`config.mk`:
```
export PLATFORM = ihp-sg13g2
export DESIGN_NAME = tile_ram_arbiter
export DESIGN_NICKNAME = d
export VERILOG_FILES = /design/src/rtl/tile_ram_arbiter.sv
export SDC_FILE = /design/constraint.sdc
export NUM_CORES = 1
export LEC_CHECK = 0
export ABC_AREA = 1
export BUFFER_PORTS_ARGS = -buffer_cell sg13g2_buf_4
export CAP_MARGIN = 20
export CORE_MARGIN = 24
export CORE_UTILIZATION = 51
export DETAILED_ROUTE_END_ITERATION = 7
export GPL_ROUTABILITY_DRIVEN = 0
export PLACE_DENSITY = 0.95
export SYNTH_ARGS = -nofsm -noshare
export SYNTH_HDL_FRONTEND = slang
export SYNTH_SLANG_ARGS = --single-unit
```
`constraint.sdc`:
```
create_clock -name clk -period 2 [get_ports clk]
set_input_delay 0.2 -clock clk [delete_from_list [all_inputs] [get_ports clk]]
set_output_delay 0.2 -clock clk [all_outputs]
set_load 0.05 [all_outputs]
```
`src/rtl/tile_ram_arbiter.sv`:
```
// Single-port arbiter for the 80x30 text/tile RAM: video fetch > clear-screen engine > CPU.
// Video reads return after a fixed one-cycle latency; the CPU is acked one cycle after its grant.
module tile_ram_arbiter #(
  parameter int          COLS       = 80,
  parameter int          ROWS       = 30,
  parameter int          ADDR_W     = 12,
  parameter logic [15:0] CLEAR_WORD = 16'h0020
) (
  input  logic              clk,
  input  logic              reset,
  input  logic              vid_req,
  input  logic [ADDR_W-1:0] vid_addr,
  output logic              vid_valid,
  output logic [15:0]       vid_rdata,
  input  logic              cpu_req,
  input  logic              cpu_we,
  input  logic [ADDR_W-1:0] cpu_addr,
  input  logic [15:0]       cpu_wdata,
  output logic              cpu_ack,
  output logic [15:0]       cpu_rdata,
  input  logic              clr_start,
  output logic              clr_busy,
  output logic [ADDR_W-1:0] ram_addr,
  output logic              ram_we,
  output logic [15:0]       ram_din,
  input  logic [15:0]       ram_dout
);

  localparam int                TOTAL    = COLS * ROWS;
  localparam logic [ADDR_W:0]   TOTAL_W  = (ADDR_W + 1)'(TOTAL);
  localparam logic [ADDR_W-1:0] LAST_PTR = ADDR_W'(TOTAL - 1);
  localparam logic [ADDR_W-1:0] PTR_ONE  = ADDR_W'(1);

  typedef enum logic [0:0] {IDLE, CLEAR} clr_state_t;

  clr_state_t        state, state_next;
  logic [ADDR_W-1:0] ptr, ptr_next;
  logic [ADDR_W-1:0] addr_hold;
  logic              grant_vid, grant_clr, grant_cpu;
  logic              vld_p1, vid_ok_p1, ack_p1, cpu_rd_p1;

  function automatic logic in_range(input logic [ADDR_W-1:0] a);
    return {1'b0, a} < TOTAL_W;
  endfunction

  assign clr_busy = (state == CLEAR);

  // Grants are suppressed while reset is held so nothing reaches the RAM mid-reset.
  always_comb begin
    grant_vid = !reset && vid_req;
    grant_clr = !reset && !vid_req && clr_busy;
    grant_cpu = !reset && !vid_req && !clr_busy && cpu_req && !ack_p1;
  end

  // Stage p0: RAM port mux for the winning requester
  always_comb begin
    ram_addr = reset ? '0 : addr_hold;
    ram_we   = 1'b0;
    ram_din  = '0;
    if (grant_vid) begin
      ram_addr = vid_addr;
    end else if (grant_clr) begin
      ram_addr = ptr;
      ram_we   = 1'b1;
      ram_din  = CLEAR_WORD;
    end else if (grant_cpu) begin
      ram_addr = cpu_addr;
      ram_we   = cpu_we && in_range(cpu_addr);
      ram_din  = cpu_wdata;
    end
  end

  // Stage p1: read data returns from the RAM; qualify it for video and CPU
  always_ff @(posedge clk) begin
    if (reset) begin
      vld_p1    <= 1'b0;
      vid_ok_p1 <= 1'b0;
      ack_p1    <= 1'b0;
      cpu_rd_p1 <= 1'b0;
      addr_hold <= '0;
    end else begin
      vld_p1    <= grant_vid;
      vid_ok_p1 <= grant_vid && in_range(vid_addr);
      ack_p1    <= grant_cpu;
      cpu_rd_p1 <= grant_cpu && !cpu_we && in_range(cpu_addr);
      if (grant_vid || grant_clr || grant_cpu)
        addr_hold <= ram_addr;
    end
  end

  assign vid_valid = vld_p1;
  assign vid_rdata = vid_ok_p1 ? ram_dout : '0;
  assign cpu_ack   = ack_p1;
  assign cpu_rdata = cpu_rd_p1 ? ram_dout : '0;

  always_ff @(posedge clk) begin
    if (reset) begin
      state <= IDLE;
      ptr   <= '0;
    end else begin
      state <= state_next;
      ptr   <= ptr_next;
    end
  end

  // The pointer only moves on cycles the clear actually owns the port.
  always_comb begin
    state_next = state;
    ptr_next   = ptr;
    case (state)
      IDLE: begin
        if (clr_start) begin
          state_next = CLEAR;
          ptr_next   = '0;
        end
      end
      CLEAR: begin
        if (grant_clr) begin
          if (ptr == LAST_PTR) begin
            state_next = IDLE;
            ptr_next   = '0;
          end else begin
            ptr_next = ptr + PTR_ONE;
          end
        end
      end
      default: state_next = IDLE;
    endcase
  end

endmodule

```
==> metrics, run 1 <==
status=finished, final reports clean; GRT Total Usage=8.694%; Slew HR=90.92%; post-synthesis simple-gate area fraction=40.13%; Root Buffer Master=buf_4; total core area=0.007145 sq mm; Final HPWL DP=10380 um; HP Start=cpu_we; YS warnings=1; setup violators final=0; Setup crit start kind=flop; Compound-Gate Fraction of Synth Area=7.301%; ANT nets after route=0; max cap viols=0; Final min period=1784 ps; main combinational cell family by area after synthesis=simple AND/OR/NAND/NOR gates; H-tree depth=3; Clock Sinks=29; TritonCTS clock tree=done; Critical Path End Type=primary output; Peak Freq=560.4 MHz; Cells after DPL=479; final hold viol count=0; final period utilization=89.21%; PwrDens=256.6 mW/mm^2; via total after detailed routing=2475; Die Height=134.0 um; top cells by area, synth=dfrbpq_1 (38%), nand2_1 (11%), nor3_1 (10%), inv_1 (10%), nor2b_1 (6.2%); port buffer count=125; Worst Path Required=1800 ps; Lkg Pwr=129.5 nW; Remaining DRCs=0; largest net degree at the start of global routing=9; Hold Path Class=primary input to flop; DIE AREA=0.01797 sq mm; setup_tns=0 ps; Mapped Cells=321; cells on worst reg2reg path=6; Post-CTS Setup Bufs=0; max-slew violation count=0; Post-Syn Area per Cell=11.76 sq um; Worst-Skew Late Latency=210 ps; 1st-iter DRT viols=136; post-synthesis xor/xnor area fraction=0.7689%; Resized cells post-CTS=0; Nets=552; crit path DAT=1580 ps; most frequent cells after synthesis=inv_1 (70), nand2_1 (56), nor3_1 (43); Clk pin slew, worst setup/hold paths=40 ps; peak supply drop=3.916 mV; number of synthesized register bits=29; Initial Util=52.84%; first-pass GRT wire length=16940 um; buffer depth of the longest clock path=2; Seq/Total Area, Yosys=37.63%; n_diodes=0; hold_buf cts=0; Final Power=1.516 mW; RSZ-0062 raised after global routing=false; CTS buffer count=9; worst hold stages=2; crit path from=clr_busy; IO Pins=126; post-synthesis mux area share=0%; Die W=134.0 um; Util after Layout=82.71%; Cell Count, Final, Fillers Out=491; Area Overhead vs Synth=56.51%; ratio of cells with drive above 1 in the final layout=29.33%; post-synthesis instance area=0.003776 sq mm; Fill cells=304; # rows=22; Synth top area share=37.63%; Worst Setup Path Type=flop to primary output; area leader, netlist=dfrbpq_1; GRT Residual Overflow=0; wire per inst=23.58 um; initial antenna violation count=0; worst-margin pin slew=227.7 ps; max-fanout violation count=0; FF-to-FF Start=clr_busy; Via density=5.041; library cells used by synthesis=25; number of global-route vias before repair=2410; ys flop type=dfrbpq_1; WL final=11580 um; top-count cell post-synth=inv_1; hold slack=119.9 ps; n_taps=0; clk_skew=3.055 ps; first-pass iteration count of the detailed router=4; worst-path maximum fanout=8
routing by layer:
layer | global-route usage, % | wire length [um]
Metal4 | 0 | 472
Metal2 | 22.10 | 5945
Metal5 | 0 | 60
Metal3 | 13.64 | 5101
critical path: stages (launching register included):
cell and delay [ps]:
dfrbpq_1 240, inv_1 110, nand3_1 240, buf_1 190, buf_1 160, buf_1 170
nor2b_1 100, buf_4 150
where the power goes:
part           internal (mW)  switching [mW]
registers              0.827         0.00962
logic                  0.160           0.213
clock network          0.169           0.139
layout by cell type, fill, tap and decap left out, drive strengths merged:
| master | n |
|---|---|
| xnor2 | 2 |
| nor3 | 43 |
| a221oi | 1 |
| a21oi | 9 |
| dfrbpq | 29 |
| nand3 | 8 |
| inv | 73 |
| nand3b | 2 |
| tiehi | 29 |
| nand2b | 4 |
| nor2b | 28 |
| buf | 150 |
| nor2 | 34 |
| o21ai | 12 |
| a22oi | 3 |
| nand2 | 59 |
| a21o | 3 |
| nor4 | 2 |
through the flow:
stage / instance area, sq um / setup WS [ps]
after global routing: 5910 / 38.15
after global placement: 5763 / 509.1
after CTS: 5910 / 176.9
after detailed placement: 5763 / 385.0
final: 5910 / 215.7
after floorplan: 3979 / 391.5
state kept, by name (all words and copies together), names as in the netlist:
name and cells:
cpu_ack 1, clr_busy 1, ptr 12, cpu_rd_p1 1
vid_ok_p1 1, vid_valid 1, addr_hold 12
cells by family (layout without fill, tap and decap cells):
kind of cell / after synthesis / count (layout)
XOR/XNOR: 2 / 2
flip-flops: 29 / 29
buffers and inverters: 81 / 223
other: 1 / 29
AO/OA/AOI/OAI: 28 / 28
AND/OR/NAND/NOR: 180 / 180
path summary, 6_finish.rpt:
kind                                     end  slack [ps]
worst max-delay path              ram_din[4]         220
worst min-delay path               cpu_rd_p1         120
worst max register to register  addr_hold[9]         770
worst min register to register        ptr[1]         310
area by class of cell:
cell class | count | area [sq um] | area share (%)
tie | 29 | 210.5 | 3.562
timing repair buffer | 141 | 1931 | 32.67
inverter | 70 | 381.0 | 6.448
clock inverter | 3 | 16.33 | 0.2763
clock buffer | 9 | 130.6 | 2.211
sequential | 29 | 1421 | 24.04
multi-input combinational | 210 | 1820 | 30.80
(Power assumes the default switching activity.)
==> run 2: changes to the inputs <==
clock period = 2.2 ns   (was 2 ns; I/O delays follow)
==> metrics, run 2 (synthesized netlist as in run 1, its figures left out) <==
Util after Layout=82.71%; most frequent cells in the layout=buf_4 (134), inv_1 (73), nand2_1 (56); Final HPWL DP=10220 um; Finished Cell Area=0.005910 sq mm; Place WS=421.9 ps; peak supply drop=2.859 mV; total core area=0.007145 sq mm; Cell Count, Final, Fillers Out=491; Nets=552; TritonCTS clock tree=done; routed wl Metal3=5117 um; Worst Setup Path Type=flop to primary output; Initial Util=52.84%; via total after detailed routing=2438; HP Start=cpu_we; Clock Sinks=29; IO Pins=126; Clk pin slew, worst setup/hold paths=40 ps; Die Height=134.0 um; max-slew violation count=0; first-pass GRT wire length=17080 um; final hold viol count=0; first-pass iteration count of the detailed router=4; 1st-iter DRT viols=125; Slew HR=90.16%; crit path from=clr_busy; status=finished, final reports clean; Via density=4.965; port buffer count=125; RSZ-0062 raised after global routing=false; Die W=134.0 um; initial antenna violation count=0; worst-margin pin slew=246.8 ps; Final min period=1801 ps; Critical Path End Type=primary output; most common library cell in the layout ignoring fill and taps=buf_4; DIE AREA=0.01797 sq mm; CTS buffer count=9; clk_skew=4.167 ps; ANT nets after route=0; max-fanout violation count=0; Post-Place Cell Area=0.005763 sq mm; FF-to-FF Start=clr_busy; hold slack=128.4 ps; n_taps=0; GRT Total Usage=8.779%; Routed Metal2 length=6046 um; setup violators final=0; # rows=22; Post-CTS Setup Bufs=0; number of global-route vias before repair=2399; buffer depth of the longest clock path=2; setup_tns=0 ps; setup ws final=399.2 ps; GRT Residual Overflow=0; Resized cells post-CTS=0; max cap viols=0; Lkg Pwr=128.4 nW; Remaining DRCs=0; largest net degree at the start of global routing=9; Peak Freq=555.3 MHz; H-tree depth=3; Worst-Skew Late Latency=220 ps; hold_buf cts=0; top flop regs=addr_hold: 12 flops, ptr: 12 flops; Metal4 wire length=357 um; ratio of cells with drive above 1 in the final layout=29.33%; Cells after DPL=479; final period utilization=81.85%; n_diodes=0; WL final=11520 um; worst-path maximum fanout=8; Root Buffer Master=buf_4; wire per inst=23.46 um; Worst Path Required=1980 ps; PwrDens=234.0 mW/mm^2; Final Power=1.383 mW; crit path DAT=1580 ps; Setup crit start kind=flop; Area Overhead vs Synth=56.51%; Hold Path Class=primary input to flop
==> run 2: area by class of cell <==
| cell class | instances | area, sq um |
|---|---|---|
| Tie cell | 29 | 210.5 |
| Sequential cell | 29 | 1421 |
| Timing Repair Buffer | 141 | 1931 |
| Clock buffer | 9 | 130.6 |
| Multi-Input combinational cell | 210 | 1820 |
| Fill cell | 304 | 1236 |
| Inverter | 70 | 381.0 |
| Clock inverter | 3 | 16.33 |
==> run 2: worst paths after layout <==
kind                                    to  slack (ps)  depth (start not counted)
worst max-delay path            ram_din[4]         400                          7
worst min-delay path             cpu_rd_p1         130                          2
worst max register to register     ptr[11]         850                          7
worst min register to register      ptr[1]         310                          2
==> run 2: worst max-delay path: stages (launching register included) <==
cell and delay [ps]:
dfrbpq_1 240, inv_1 110, nand3_1 250, buf_1 200
buf_1 160, buf_1 160, nor2b_1 90, buf_4 150
==> run 2: metal layers <==
layer,GRT usage (%),part of all wire [%],up-vias
Metal3,13.56,44,50
Metal1,-,-,1319
Metal5,0,0,-
Metal4,0.8299,3.1,0
Metal2,21.76,52,1069
==> run 2: report_power, final <==
| part | switching (mW) | internal [mW] |
|---|---|---|
| Sequential | 0.00865 | 0.751 |
| Clock | 0.132 | 0.153 |
| Combinational | 0.192 | 0.146 |
